### config.mk
export PLATFORM = asap7
export DESIGN_NAME = writeback
export DESIGN_NICKNAME = d
export VERILOG_FILES = /design/src/rtl/async_arm_pkg.sv /design/src/rtl/writeback_sync_ff.sv /design/src/rtl/writeback.sv
export SDC_FILE = /design/constraint.sdc
export NUM_CORES = 1
export LEC_CHECK = 0
export BUFFER_PORTS_ARGS = -buffer_cell BUFx2_ASAP7_75t_R
export CAP_MARGIN = 20
export CORE_AREA = 3 3 14.8 15
export CORNER = TC
export DETAILED_ROUTE_END_ITERATION = 10
export DIE_AREA = 0 0 17.8 18
export HOLD_SLACK_MARGIN = 15.0
export PLACE_DENSITY = 0.72
export SYNTH_ARGS = -nofsm -noshare
export SYNTH_HDL_FRONTEND = slang
export SYNTH_HIERARCHICAL = 1
export SYNTH_MINIMUM_KEEP_SIZE = 0
export SYNTH_SLANG_ARGS = --single-unit
### constraint.sdc
# times in ps, capacitances in fF
create_clock -name clk -period 320 [get_ports clk]
set_clock_uncertainty 10 [all_clocks]
set_input_delay 64 -clock clk [delete_from_list [all_inputs] [get_ports clk]]
set_output_delay 64 -clock clk [all_outputs]
set_load 5 [all_outputs]
### src/rtl/async_arm_pkg.sv
// Shared definitions for the async ARM datapath blocks: FSM state encoding
// and default data/address widths.
// Build option: define WB_DUAL_WRITE_EN to enable the second result write
// (adds the WR2 state).
package async_arm_pkg;

   localparam int DATA_W_DEF = 32;
   localparam int ADDR_W_DEF = 4;

`ifdef WB_DUAL_WRITE_EN
   typedef enum logic [2:0] {
      IDLE  = 3'd0,
      WR1   = 3'd1,
      WR2   = 3'd2,
      ACK   = 3'd3,
      DRAIN = 3'd4
   } wb_state_t;
`else
   typedef enum logic [2:0] {
      IDLE  = 3'd0,
      WR1   = 3'd1,
      ACK   = 3'd3,
      DRAIN = 3'd4
   } wb_state_t;
`endif

endpackage

### src/rtl/writeback_sync_ff.sv
// sync_ff: DEPTH-flop synchronizer bringing an asynchronous level into the
// clk domain. Async active-low reset clears the whole chain.
module sync_ff #(
   parameter int DEPTH = 2
) (
   input  logic clk,
   input  logic reset,
   input  logic d,
   output logic q
);

   logic [DEPTH-1:0] stages;

   // Shift the incoming level through the chain; the oldest bit is the output.
   always_ff @(posedge clk or negedge reset) begin
      if (!reset) begin
         stages <= '0;
      end else begin
         stages <= (stages << 1) | DEPTH'(d);
      end
   end

   assign q = stages[DEPTH-1];

endmodule

### src/rtl/writeback.sv
// writeback: takes ALU results over a 2-phase toggle handshake, writes them
// into the register bank over a second 2-phase handshake, and registers the
// CPSR. Both handshake acknowledges are synchronized before use.
// Build option: WB_DUAL_WRITE_EN enables writing the second ALU result
// (dataIn2/addrIn2/w2); without it those inputs are ignored and WR2 is absent.
module writeback
   import async_arm_pkg::*;
#(
   parameter int DATA_W      = DATA_W_DEF,
   parameter int ADDR_W      = ADDR_W_DEF,
   parameter int SYNC_STAGES = 2
) (
   input  logic              clk,
   input  logic              reset,
   input  logic [DATA_W-1:0] dataIn1,
   input  logic [DATA_W-1:0] dataIn2,
   input  logic [ADDR_W-1:0] addrIn1,
   input  logic [ADDR_W-1:0] addrIn2,
   input  logic              w,
   input  logic              w2,
   input  logic [DATA_W-1:0] cpsrIn,
   input  logic              readyIn,
   output logic              triggerOut,
   output logic [DATA_W-1:0] dataOutRB,
   output logic [ADDR_W-1:0] addrOutRB,
   output logic              triggerOutRB,
   input  logic              readyInRB,
   output logic [DATA_W-1:0] cpsrOut,
   output logic              busy,
   output logic [7:0]        wrCount
);

   logic      rdy_s;
   logic      ack_s;
   wb_state_t state;

`ifdef WB_DUAL_WRITE_EN
   logic [DATA_W-1:0] cap_data2;
   logic [ADDR_W-1:0] cap_addr2;
   logic              cap_w2;
`else
   logic unused_second_result;
   assign unused_second_result = ^{w2, dataIn2, addrIn2};
`endif

   sync_ff #(.DEPTH(SYNC_STAGES)) u_sync_rdy (
      .clk   (clk),
      .reset (reset),
      .d     (readyIn),
      .q     (rdy_s)
   );

   sync_ff #(.DEPTH(SYNC_STAGES)) u_sync_ack (
      .clk   (clk),
      .reset (reset),
      .d     (readyInRB),
      .q     (ack_s)
   );

   // Transaction FSM: capture a result, issue its regbank writes one at a time,
   // then acknowledge the ALU and wait for its ready to drop.
   always_ff @(posedge clk or negedge reset) begin
      if (!reset) begin
         state        <= IDLE;
         triggerOut   <= 1'b0;
         triggerOutRB <= 1'b0;
         dataOutRB    <= '0;
         addrOutRB    <= '0;
         cpsrOut      <= '0;
         wrCount      <= 8'd0;
`ifdef WB_DUAL_WRITE_EN
         cap_data2    <= '0;
         cap_addr2    <= '0;
         cap_w2       <= 1'b0;
`endif
      end else begin
         case (state)
            IDLE: begin
               if (rdy_s) begin
                  cpsrOut <= cpsrIn;
`ifdef WB_DUAL_WRITE_EN
                  cap_data2 <= dataIn2;
                  cap_addr2 <= addrIn2;
                  cap_w2    <= w2;
`endif
                  if (w) begin
                     dataOutRB    <= dataIn1;
                     addrOutRB    <= addrIn1;
                     triggerOutRB <= ~triggerOutRB;
                     state        <= WR1;
`ifdef WB_DUAL_WRITE_EN
                  end else if (w2) begin
                     dataOutRB    <= dataIn2;
                     addrOutRB    <= addrIn2;
                     triggerOutRB <= ~triggerOutRB;
                     state        <= WR2;
`endif
                  end else begin
                     state <= ACK;
                  end
               end
            end
            WR1: begin
               if (ack_s == triggerOutRB) begin
                  wrCount <= wrCount + 8'd1;
`ifdef WB_DUAL_WRITE_EN
                  if (cap_w2) begin
                     dataOutRB    <= cap_data2;
                     addrOutRB    <= cap_addr2;
                     triggerOutRB <= ~triggerOutRB;
                     state        <= WR2;
                  end else begin
                     state <= ACK;
                  end
`else
                  state <= ACK;
`endif
               end
            end
`ifdef WB_DUAL_WRITE_EN
            WR2: begin
               if (ack_s == triggerOutRB) begin
                  wrCount <= wrCount + 8'd1;
                  state   <= ACK;
               end
            end
`endif
            ACK: begin
               triggerOut <= ~triggerOut;
               state      <= DRAIN;
            end
            DRAIN: begin
               if (!rdy_s) begin
                  state <= IDLE;
               end
            end
            default: begin
               state <= IDLE;
            end
         endcase
      end
   end

   assign busy = (state != IDLE);

endmodule

# ---- Yosys cells after proc, flatten, opt, wreduce, memory -nomap -nowiden
# Cells that the tools add are included.
dict set report totals {
  register_bits 85
  input_bits 110
  out_inout_bits 79
  word_cells 32
}
dict set report op_classes {
  add_sub_neg 1
  n_eq_ne 7
  muxes 5
  bitwise 4
  reduce_logical 6
}
# op n
set ops {}
lappend ops {{3-bit case mux with 4 select lines} 1}
lappend ops {{3-bit 2-to-1 mux} 3}
lappend ops {{8-bit by 1-bit adder with 8-bit output (second input constant)} 1}
lappend ops {{3-bit AND reduction} 2}
lappend ops {{2-bit != test (second input constant)} 2}
lappend ops {{2-bit by 1-bit bitwise OR with 2-bit output} 2}
lappend ops {{2-bit AND reduction} 2}
lappend ops {{3-bit by 1-bit equality test with 1-bit output (second input constant)} 1}
lappend ops {{3-bit by 2-bit equality test with 1-bit output (second input constant)} 1}
lappend ops {{3-bit equality test (second input constant)} 1}
lappend ops {{3-bit zero test} 1}
lappend ops {{3-bit nonzero test} 1}
lappend ops {{2-bit 2-to-1 mux} 1}
lappend ops {{2-bit by 1-bit != test with 1-bit output (second input constant)} 1}
lappend ops {{1-bit inverter} 2}
lappend ops {{1-bit equality test} 1}

# ---- Logic depth before layout (Yosys ltp)
# Gate-level depths: netlist of the first run.
dict set report logic_depth {
  depth_word 3
  ltp_mapped 7
  depth_no_buf 5
}

# ---- Modules after synthesis
# Netlist of the first run, hierarchy kept.
# mod instances cells_each area_each_um2 seq_area_each_um2
set modules_own_cells {}
lappend modules_own_cells {writeback 1 349 52.575 30.705}
lappend modules_own_cells {sync_ff 2 5 0.948 0.758}

# ---- Worst setup path after synthesis of the first run
# No wires, ideal clock.
dict set report synth_timing {
  path_type {register -> register}
  startpoint {register triggerOutRB}
  endpoint {register wrCount[4]}
  setup_time_ps 28.0
  arrival_time_ps 219.1
  t_required_ps 282.0
  path_slack_ps 62.9
  stages_incl_launch_ff 6
  path_buffers 1
  period_less_slack_ps 257.1
  cell_sequence {DFFASRHQNx1 > XNOR2x1 > OR4x1 > BUFx6f > OR4x1 > XNOR2x1}
}
dict set report synth_between {
  elab_chain_cells 2
}
# item line
set synth_rtl {}
lappend synth_rtl {{from (decl)} writeback.sv:26} ;# output logic triggerOutRB,
lappend synth_rtl {{from (signal assigned)} writeback.sv:89} ;# triggerOutRB <= ~triggerOutRB;
lappend synth_rtl {{1-bit equality test} writeback.sv:104} ;# if (ack_s == triggerOutRB) begin
lappend synth_rtl {{2-bit AND reduction (no line)} -}
lappend synth_rtl {{to (signal assigned)} writeback.sv:105} ;# wrCount <= wrCount + 8'd1;
lappend synth_rtl {{to (decl)} writeback.sv:30} ;# output logic [7:0] wrCount
# Every way passes these cells.
# A chain may end at the register's enable or synchronous reset.

# ---- Worst setup path in the final report of the first run
dict set report layout_timing {
  startpoint {register state[0]}
  endpoint {output busy}
}
dict set report layout_between {
  elab_chain_cells 1
}
# item line
set layout_rtl {}
lappend layout_rtl {{from (decl)} writeback.sv:35} ;# wb_state_t state;
lappend layout_rtl {{from (signal assigned)} writeback.sv:64} ;# state <= IDLE;
lappend layout_rtl {{from (signal assigned)} writeback.sv:90} ;# state <= WR1;
lappend layout_rtl {{from (signal assigned)} writeback.sv:99} ;# state <= ACK;
lappend layout_rtl {{3-bit nonzero test} writeback.sv:144} ;# assign busy = (state != IDLE);
lappend layout_rtl {{to (decl)} writeback.sv:29} ;# output logic busy,
# Every way passes these cells.

==> results of run 1 <==
[cells in the mapped netlist, types with 2 or more instances]
library cell	count	area, um^2
DFFASRHQNx1	85	32.2
INVx1	82	3.59
NOR2x1	70	6.12
AO21x1	64	5.60
BUFx3	6	0.525
AO21x2	5	0.510
BUFx12f	5	1.31
XNOR2x2	5	0.802
INVx3	4	0.292
OR3x1	4	0.350
OR4x1	4	0.408
XNOR2x1	4	0.700
BUFx2	3	0.219
BUFx6f	3	0.437
TIEHIx1	3	0.131
AND2x2	2	0.175
AND3x1	2	0.175
AND4x1	2	0.204
OAI21x1	2	0.233
[metal layers]
layer  GRT usage, %  routed length [um]  part of all wire [%]  vias up
M1                -                   -                     -     1587
M3             8.86                 560                    39      277
M5             3.32                 131                   9.1        4
M7                0                   0                     0        -
M4             4.08                 230                    16       88
M6                0                   0                     0        0
M2             10.8                 524                    36     2136
[placed cells by master (no fill, tap or decap), types with 3 or more instances in the layout]
cell type	synthesis	routed
NOR2x1	70	70
BUFx3	6	3
AO21x1	64	64
AO21x2	5	5
XNOR2x1	4	4
XNOR2x2	5	5
BUFx8	0	3
BUFx4	0	9
BUFx6f	3	4
OR4x1	4	4
DFFASRHQNx1	85	85
INVx1	82	82
BUFx2	3	225
TIEHIx1	3	85
INVx3	4	4
OR3x1	4	4
[per-stage QoR]
stage / instances / utilization [%] / hold WS [ps] / power, mW
final: 755 / 56.3 / 17.6 / 1.68
after CTS: 755 / 56.3 / 19.1 / 1.69
after detailed placement: 668 / 51.2 / 42.0 / 1.48
after global placement: 668 / 51.2 / 41.5 / 1.47
after global routing: 755 / 56.3 / 15.7 / 1.75
after floorplan: 441 / - / 32.8 / 1.27
[path summary, 6_finish.rpt]
check,to,depth (start not counted)
max,busy,4
min,dataOutRB[28],2
max reg2reg,triggerOutRB,4
min reg2reg,u_sync_ack/stages[1],1
max in group asynchronous,cpsrOut[22],2
min in group clk,u_sync_ack/stages[0],3
[final cells by class]
type | instances | area, um^2 | area share, %
clock buffer | 15 | 1.79 | 2.33
tap | 86 | 2.51 | 3.26
inverter | 86 | 3.88 | 5.04
multi-input combinational | 168 | 15.7 | 20.5
timing repair buffer | 230 | 17.1 | 22.2
tie | 85 | 3.72 | 4.83
sequential | 85 | 32.2 | 41.9
[logic make-up after synthesis]
logic type      after synthesis  share of synthesized area, %
compound gates               73                          12.1
xor+xnor                      9                          2.76
buf+inv                     103                          11.7
flops                        85                          59.2
other cells                   3                         0.241
simple gates                 86                          14.1
[registers in the layout, summed over array words and instances, names as in the netlist]
register / cells
dataOutRB: 32
u_sync_ack/stages: 2
addrOutRB: 4
state: 3
u_sync_rdy/stages: 2
wrCount: 8
cpsrOut: 32
triggerOutRB: 1
triggerOut: 1
[power by group through the flow]
stage	registers, mW	logic (mW)	clock network, mW
6_report	0.615	0.867	0.199
3_3_place_gp	0.620	0.851	0
3_5_place_dp	0.622	0.859	0
2_1_floorplan	0.610	0.658	0
5_1_grt	0.624	0.909	0.214
4_1_cts	0.614	0.876	0.204
[worst max-delay path: cells and delay by family (launching register included)]
kind	cells	cell delay [ps]
and+or+nand+nor	1	27
buffers and inverters	3	65
DFF	1	62
==> results.py, run 1 <==
metrics = {
    "critical_path": {
        "crit_required_ps": 246,
        "startpoint_type": "register",
        "worst-setup-path-type": "register to primary output",
        "regToRegSetupSlack_ps": 40,
        "slowest_delay_ps": 62,
        "slowest_stage": "DFFASRHQNx1",
        "cp_cell_sequence": "BUFx3 -> AND3x1 -> INVx1 -> BUFx2",
        "end_kind": "primary output",
        "timing.rr.start": "state[1]",
        "crit_start": "state[0]",
        "cp.arrival_ps": 219,
        "crit_fanout": 9,
    },
    "pwr": {
        "vdd_drop_max_v": 0.00699,
        "p_seq_share_pct": 36.6,
        "leakage_nw": 48.6,
        "combPwrFrac_pct": 51.6,
        "p_switching_mw": 0.723,
        "p_clk_share_pct": 11.8,
        "intPower_mw": 0.958,
        "switching_share_pct": 43.0,
        "power_density_nw_per_um2": 21800,
    },
    "clock_tree": {
        "postCtsSetupBuffers": 0,
        "cts_buffer_depth": 2,
        "cts_hold_buf": 72,
        "cts-resized-gates": 0,
        "clk_latency_ps": 63,
        "cts_tree": "built",
        "cts.reportedPaths.clkPinSlew_ps": 24,
        "h-tree-depth": 3,
        "root_buffer": "BUFx4",
        "clkSinkCount": 85,
        "numCtsBuffers": 9,
    },
    "job": {
        "drv_cap": 0,
    },
    "drt": {
        "drtIter0Drc": 102,
        "drc": 0,
        "drtAntennaViolNets": 0,
        "dr.pass1.iters": 4,
        "drt_wl_total_um": 1450,
        "wl_per_cell_um": 1.92,
        "vias": 4092,
        "viasPerCell": 5.42,
    },
    "placement": {
        "hpwl_um": 1100,
        "routabilityCongestion": 0.540,
        "port_buffers": 151,
        "dpl-instance-area_um2": 69.9,
        "dp_worst_setup_slack_ps": 46.4,
    },
    "finish": {
        "num-nets-final": 775,
        "drive_above_1_share_pct": 39.3,
        "n_fill_cell": 661,
        "diodes": 0,
        "areaGrowthSynthToFinish_pct": 41.3,
        "stdcell_area_um2": 77.0,
    },
    "timing": {
        "min_period_ps": 293,
        "fmax_ghz": 3.41,
        "finalMaxSlewViolations": 0,
        "fin_crit_sh_pct": 91.5,
        "tns_ps": 0,
        "rsz0062_at_grt": "no",
        "finalSetupViolCount": 0,
        "finalHoldViolCount": 0,
        "max_slew_margin_pct": 50.5,
        "worstMarginPinSlew_ps": 158,
        "layout_setup_ws_ps": 27.1,
    },
    "die": {
        "rows": 43,
        "ios": 189,
        "die_h_um": 18,
        "coreArea_um2": 137,
        "start_util_pct": 39.9,
        "die_w_um": 17.8,
        "die_area_um2": 320,
    },
    "synth": {
        "yosys_warnings": 34,
        "netlist_area_um2": 54.5,
        "async_flop_share_pct": 100,
        "netlist_instances": 359,
        "synth.avg_cell_area_um2": 0.152,
        "yosys_register_bits": 85,
        "synth.distinct_cells": 23,
        "synthFlopType": "DFFASRHQNx1",
        "synth-seq-area-share_pct": 59.2,
    },
    "worst_hold_path": {
        "hold_class": "input port to async pin",
    },
    "grt": {
        "grt_max_degree": 86,
        "globalRouteOverflowTotal": 0,
        "grt_pass1_wl_um": 2160,
        "grt_pass1_vias": 3928,
        "grt_util_all_layers_pct": 5.40,
    },
    "status": {
        "outcome": "finished, final reports clean",
    },
}
(Power assumes the default switching activity.)
==> run 2: changes to the inputs <==
--- a/config.mk
+++ b/config.mk
@@ -8,10 +8,11 @@
 export BUFFER_PORTS_ARGS = -buffer_cell BUFx2_ASAP7_75t_R
 export CAP_MARGIN = 20
-export CORE_AREA = 3 3 14.8 15
+export CORE_AREA = 3 3 13.7 13.9
 export CORNER = TC
 export DETAILED_ROUTE_END_ITERATION = 10
-export DIE_AREA = 0 0 17.8 18
+export DIE_AREA = 0 0 16.7 16.9
 export HOLD_SLACK_MARGIN = 15.0
-export PLACE_DENSITY = 0.72
+export PLACE_DENSITY = 0.84
+export RECOVER_POWER = 25
 export SYNTH_ARGS = -nofsm -noshare
 export SYNTH_HDL_FRONTEND = slang
--- a/constraint.sdc
+++ b/constraint.sdc
@@ -4,3 +4,3 @@
 set_input_delay 64 -clock clk [delete_from_list [all_inputs] [get_ports clk]]
 set_output_delay 64 -clock clk [all_outputs]
-set_load 5 [all_outputs]
+set_load 10 [all_outputs]
==> results.py, run 2 (same netlist as run 1, synthesis figures left out) <==
metrics = {
    "status": {
        "outcome": "finished with violations",
        "failed_checks": "slew limit",
    },
    "drt": {
        "routedLengthm2_um": 439,
        "dr.pass1.iters": 4,
        "m4_length_um": 262,
        "drc": 0,
        "wl_per_cell_um": 1.91,
        "drtIter0Drc": 113,
        "viasPerCell": 5.62,
        "drt_wl_total_um": 1430,
        "vias": 4194,
        "m3WireLength_um": 594,
        "drtAntennaViolNets": 0,
    },
    "grt": {
        "grt_util_all_layers_pct": 5.97,
        "grt_pass1_vias": 3979,
        "grt_pass1_wl_um": 2130,
        "grt_max_degree": 86,
        "globalRouteOverflowTotal": 0,
    },
    "finish": {
        "diodes": 0,
        "num-nets-final": 775,
        "final_cell_mix": "226 x BUFx2, 85 x DFFASRHQNx1, 85 x TIEHIx1",
        "areaGrowthSynthToFinish_pct": 40.7,
        "reg_top3": "cpsrOut: 32 flops, dataOutRB: 32 flops, wrCount: 8 flops",
        "drive_above_1_share_pct": 39.2,
        "n_fill_cell": 521,
        "mostFrequentLayoutCell": "BUFx2",
    },
    "die": {
        "die_area_um2": 282,
        "rows": 39,
        "start_util_pct": 48.6,
        "coreArea_um2": 112,
        "ios": 189,
        "die_h_um": 16.9,
        "die_w_um": 16.7,
    },
    "clock_tree": {
        "cts_hold_buf": 72,
        "cts_tree": "built",
        "postCtsSetupBuffers": 0,
        "cts.reportedPaths.clkPinSlew_ps": 25,
        "h-tree-depth": 3,
        "clk_latency_ps": 62,
        "numCtsBuffers": 9,
        "cts_buffer_depth": 2,
        "root_buffer": "BUFx4",
        "clkSinkCount": 85,
        "cts-resized-gates": 0,
    },
    "timing": {
        "finalHoldViolCount": 0,
        "layout_setup_ws_ps": 18.6,
        "worstMarginPinSlew_ps": 390,
        "min_period_ps": 301,
        "finalSetupViolCount": 0,
        "fin_crit_sh_pct": 94.2,
        "fmax_ghz": 3.32,
        "tns_ps": 0,
        "finalMaxSlewViolations": 86,
        "max_slew_margin_pct": -22.0,
        "rsz0062_at_grt": "no",
    },
    "worst_hold_path": {
        "holdPathStages": 3,
        "hp-start": "readyInRB",
        "hold_class": "input port to register",
        "hold_end": "u_sync_ack/stages[0]",
    },
    "critical_path": {
        "regToRegSetupSlack_ps": 44,
        "r2r_end": "cpsrOut[9]",
        "r2r_cells": 4,
        "crit_required_ps": 246,
        "crit_fanout": 9,
        "cp.arrival_ps": 227,
        "timing.rr.start": "state[1]",
        "worst-setup-path-type": "register to primary output",
        "end_kind": "primary output",
        "startpoint_type": "register",
    },
    "placement": {
        "hpwl_um": 1100,
        "routabilityCongestion": 0.545,
        "port_buffers": 151,
        "dp_worst_setup_slack_ps": 52.6,
    },
    "pwr": {
        "power_density_nw_per_um2": 25500,
        "leakage_nw": 48.6,
        "vdd_drop_max_v": 0.0129,
    },
    "job": {
        "drv_cap": 0,
    },
}
==> run 2: cell count changes in the layout (fill, tap and decap cells not counted) <==
cell / previous run / this run
BUFx10: 1 / 2
BUFx2: 225 / 226
BUFx3: 3 / 1
BUFx8: 3 / 2
==> run 2: through the flow <==
stage                     cells  power (mW)  instance area (um^2)  utilization [%]  hold WS (ps)
after global routing        746        2.02                  76.7             68.4          18.5
after floorplan             441        1.54                  58.1                -          32.8
final                       746        1.95                  76.7             68.4          22.5
after global placement      659        1.74                  69.7             62.2          41.6
after detailed placement    659        1.75                  69.7             62.2          42.2
after CTS                   745        1.96                  76.7             68.4          20.7
==> run 2: area by class of cell <==
cell class / count / area, um^2 / share of cell area (%)
tap: 78 / 2.27 / 2.97
tie: 85 / 3.72 / 4.85
multi-input combinational: 168 / 15.7 / 20.5
inverter: 86 / 3.88 / 5.06
timing repair buffer: 230 / 17.1 / 22.3
clock buffer: 14 / 1.75 / 2.28
sequential: 85 / 32.2 / 42.0
==> run 2: critical path, stage by stage, from the launching register on <==
cell	delay, ps
DFFASRHQNx1	62
BUFx3	30
AND3x1	28
INVx1	8
BUFx2	35
==> run 2: how the worst max path moves through the flow <==
stage	startpoint	end	slack (ps)	cells past startpoint
CTS	state[0]	busy	16	4
finish	state[0]	busy	19	4
global placement	triggerOutRB	wrCount[6]	56	4
floorplan	triggerOutRB	wrCount[4]	65	5
global route	state[0]	busy	8	4
detailed placement	triggerOutRB	wrCount[6]	53	4
==> run 2: metal layers <==
metal / vias to the layer above / part of all wire, % / global-route usage, %
M1: 1585 / - / -
M2: 2156 / 31 / 11.1
M3: 366 / 42 / 10.4
M4: 87 / 18 / 4.97
M5: 0 / 9.2 / 3.36
M6: 0 / 0 / 0
M7: - / 0 / 0
==> run 2: where the power goes <==
part | internal [mW] | switching (mW) | leakage (nW) | total [mW]
clock | 0.101 | 0.0962 | 2.23 | 0.197
combinational | 0.355 | 0.785 | 31.9 | 1.14
sequential | 0.504 | 0.112 | 14.5 | 0.616
==> run 3: changes to the inputs <==
Settings changed: CORE_AREA 3 3 13.7 13.9 to 3 3 13.6 13.8, DIE_AREA 0 0 16.7 16.9 to 0 0 16.6 16.8, SYNTH_HIERARCHICAL 1 to default, SYNTH_MINIMUM_KEEP_SIZE 0 to default.
==> results.py, run 3 <==
metrics = {
    "placement": {
        "place_inst": 658,
        "routabilityCongestion": 0.547,
        "dp_worst_setup_slack_ps": 59.7,
        "port_buffers": 151,
        "hpwl_um": 1120,
    },
    "drt": {
        "drt_wl_total_um": 1590,
        "dr.pass1.iters": 4,
        "viasPerCell": 5.79,
        "drtAntennaViolNets": 0,
        "routedLengthm2_um": 449,
        "drc": 0,
        "m3WireLength_um": 723,
        "vias": 4517,
        "drtIter0Drc": 117,
        "m4_length_um": 282,
        "wl_per_cell_um": 2.03,
    },
    "critical_path": {
        "path_delay_family": "flip-flops",
        "timing.rr.start": "state[0]",
        "regToRegSetupSlack_ps": 40,
        "slowest_delay_ps": 89,
        "startpoint_type": "register",
        "crit_required_ps": 246,
        "r2r_end": "dataOutRB[8]",
        "slowest_stage": "DFFASRHQNx1",
        "cp_cell_sequence": "AND3x1 -> INVx1 -> BUFx2",
        "end_kind": "primary output",
        "cp.arrival_ps": 232,
        "r2r_cells": 5,
        "worst-setup-path-type": "register to primary output",
        "crit_fanout": 8,
        "critPathBufInv": 2,
    },
    "die": {
        "die_area_um2": 279,
        "die_w_um": 16.6,
        "die_h_um": 16.8,
        "rows": 39,
        "ios": 189,
        "coreArea_um2": 111,
        "start_util_pct": 48.2,
    },
    "synth": {
        "async_flop_share_pct": 100,
        "synth_largest_area_cell": "DFFASRHQNx1",
        "synth-adder-area-share_pct": 0,
        "netlist_instances": 359,
        "synth.avg_cell_area_um2": 0.149,
        "netlist_area_um2": 53.4,
        "synth-compound-area-share_pct": 12.1,
        "synth_xor_area_share_pct": 2.81,
        "synth_common_cells": "86 x INVx1, 85 x DFFASRHQNx1, 63 x AO21x1, 33 x NOR2x1, 32 x AND3x1",
        "synth-seq-area-share_pct": 60.3,
        "yosys_warnings": 1,
        "yosysMostFrequentCell": "INVx1",
        "synth.distinct_cells": 21,
        "synth-simple-area-share_pct": 14.4,
        "synthFlopType": "DFFASRHQNx1",
        "yosys_register_bits": 85,
        "synth_comb_area_leader": "simple AND/OR/NAND/NOR gates",
        "yosysTopAreaCellShare_pct": 60.3,
        "ys_top_cells_by_area": "DFFASRHQNx1 60%, AO21x1 10%, INVx1 7.0%, NOR2x1 5.4%, AND3x1 5.2%",
    },
    "finish": {
        "drive_above_1_share_pct": 41.9,
        "mostFrequentLayoutCell": "BUFx2",
        "reg_top3": "cpsrOut: 32 flops, dataOutRB: 32 flops, wrCount: 8 flops",
        "num-nets-final": 807,
        "final-instance-count-excl-fill": 780,
        "multi_input_area_um2": 15.7,
        "final_cell_mix": "272 x BUFx2, 86 x INVx1, 85 x DFFASRHQNx1, 85 x TIEHIx1, 63 x AO21x1",
        "n_fill_cell": 506,
        "diodes": 0,
        "areaGrowthSynthToFinish_pct": 46.9,
        "final-seq-area_um2": 32.2,
    },
    "job": {
        "drv_cap": 0,
    },
    "timing": {
        "fmax_ghz": 3.27,
        "layout_setup_ws_ps": 14.3,
        "finalMaxSlewViolations": 86,
        "finalHoldViolCount": 0,
        "fin_crit_sh_pct": 95.5,
        "rsz0062_at_grt": "no",
        "worst_hold_slack_ps": 22.0,
        "finalSetupViolCount": 0,
        "max_slew_margin_pct": -22.6,
        "tns_ps": 0,
        "min_period_ps": 306,
        "worstMarginPinSlew_ps": 392,
    },
    "pwr": {
        "combPwrFrac_pct": 59.6,
        "vdd_drop_max_v": 0.0134,
        "power_density_nw_per_um2": 23500,
        "p_clk_share_pct": 8.9,
        "intPower_mw": 0.892,
        "switching_share_pct": 51.6,
        "p_seq_share_pct": 31.5,
        "p_switching_mw": 0.953,
        "power_mw": 1.85,
        "leakage_nw": 51.1,
    },
    "grt": {
        "grt_max_degree": 86,
        "grt_util_all_layers_pct": 6.34,
        "grt_pass1_wl_um": 2230,
        "grt_pass1_vias": 4134,
        "globalRouteOverflowTotal": 0,
    },
    "clock_tree": {
        "numCtsBuffers": 9,
        "root_buffer": "BUFx2",
        "cts-resized-gates": 0,
        "clk_latency_ps": 64,
        "cts_tree": "built",
        "clkSinkCount": 85,
        "cts.reportedPaths.clkPinSlew_ps": 35,
        "h-tree-depth": 3,
        "cts_buffer_depth": 2,
    },
    "worst_hold_path": {
        "hp-start": "cpsrIn[31]",
        "hold_end": "cpsrOut[31]",
        "hold_class": "input port to register",
        "holdPathStages": 3,
    },
    "status": {
        "outcome": "finished with violations",
        "failed_checks": "slew limit",
    },
}
==> run 3: cell count changes in the layout (fill, tap and decap cells not counted), moves of 3 or more <==
cell,previous run,this run
NAND2x1,1,6
OA21x2,0,6
NOR2x1,70,33
BUFx6f,4,1
BUFx2,226,272
BUFx4,9,0
AND3x1,2,32
INVx1,82,86
AO21x2,5,0
INVx3,4,0
==> run 3: cell type report <==
type	count	area share, %
Sequential cell	85	41.0
Timing Repair Buffer	263	24.7
Multi-Input combinational cell	167	20.0
Inverter	86	4.79
Tie cell	85	4.74
Tap cell	78	2.90
Clock buffer	16	1.82
==> run 3: power groups by stage <==
| stage | clock [mW] | combinational [mW] | sequential, mW |
|---|---|---|---|
| floorplan | 0 | 0.873 | 0.572 |
| global placement | 0 | 1.07 | 0.584 |
| detailed placement | 0 | 1.08 | 0.587 |
| CTS | 0.167 | 1.09 | 0.578 |
| global route | 0.176 | 1.14 | 0.587 |
| finish | 0.165 | 1.10 | 0.580 |
==> run 3: cell families (layout without fill, tap and decap cells) <==
group | count (synthesis) | after routing
other | 1 | 85
and+or+nand+nor | 86 | 86
AOI/OAI and AO/OA | 72 | 72
buffers and inverters | 106 | 365
DFF | 85 | 85
xor gates and xnor gates | 9 | 9
==> run 3: metal layers <==
layer  up-vias  GRT usage (%)  share of wire, %
M1        1682              -                 -
M7           -              0                 0
M4         109           5.52                18
M6           0              0                 0
M2        2346           11.1                28
M5           4           3.40               8.1
M3         376           11.5                46
==> run 3: timing repair <==
action                                 4_1_cts  5_1_grt
endpoints found under the hold margin       68       41
hold buffers                                65       41
setup buffers                                0        0
==> run 3: worst reg2reg max path, stage delays in order, from the launching register on <==
cell and delay [ps]:
DFFASRHQNx1 89, INVx1 25, OR4x1 47, BUFx6f 30
NAND2x1 39, OA21x2 25
==> run 3: per-stage QoR <==
step | util [%] | area [um^2]
floorplan | - | 57.1
global placement | 62.6 | 69.4
detailed placement | 62.6 | 69.4
CTS | 68.2 | 75.6
global route | 70.8 | 78.5
finish | 70.8 | 78.5
==> run 3: worst max-delay path by stage <==
stage,start,end,cells after the start
after global placement,state[0],addrOutRB[1],5
after detailed placement,state[1],wrCount[7],4
final,state[0],busy,3
after global routing,state[0],busy,3
after floorplan,state[1],wrCount[4],5
after CTS,state[0],busy,3
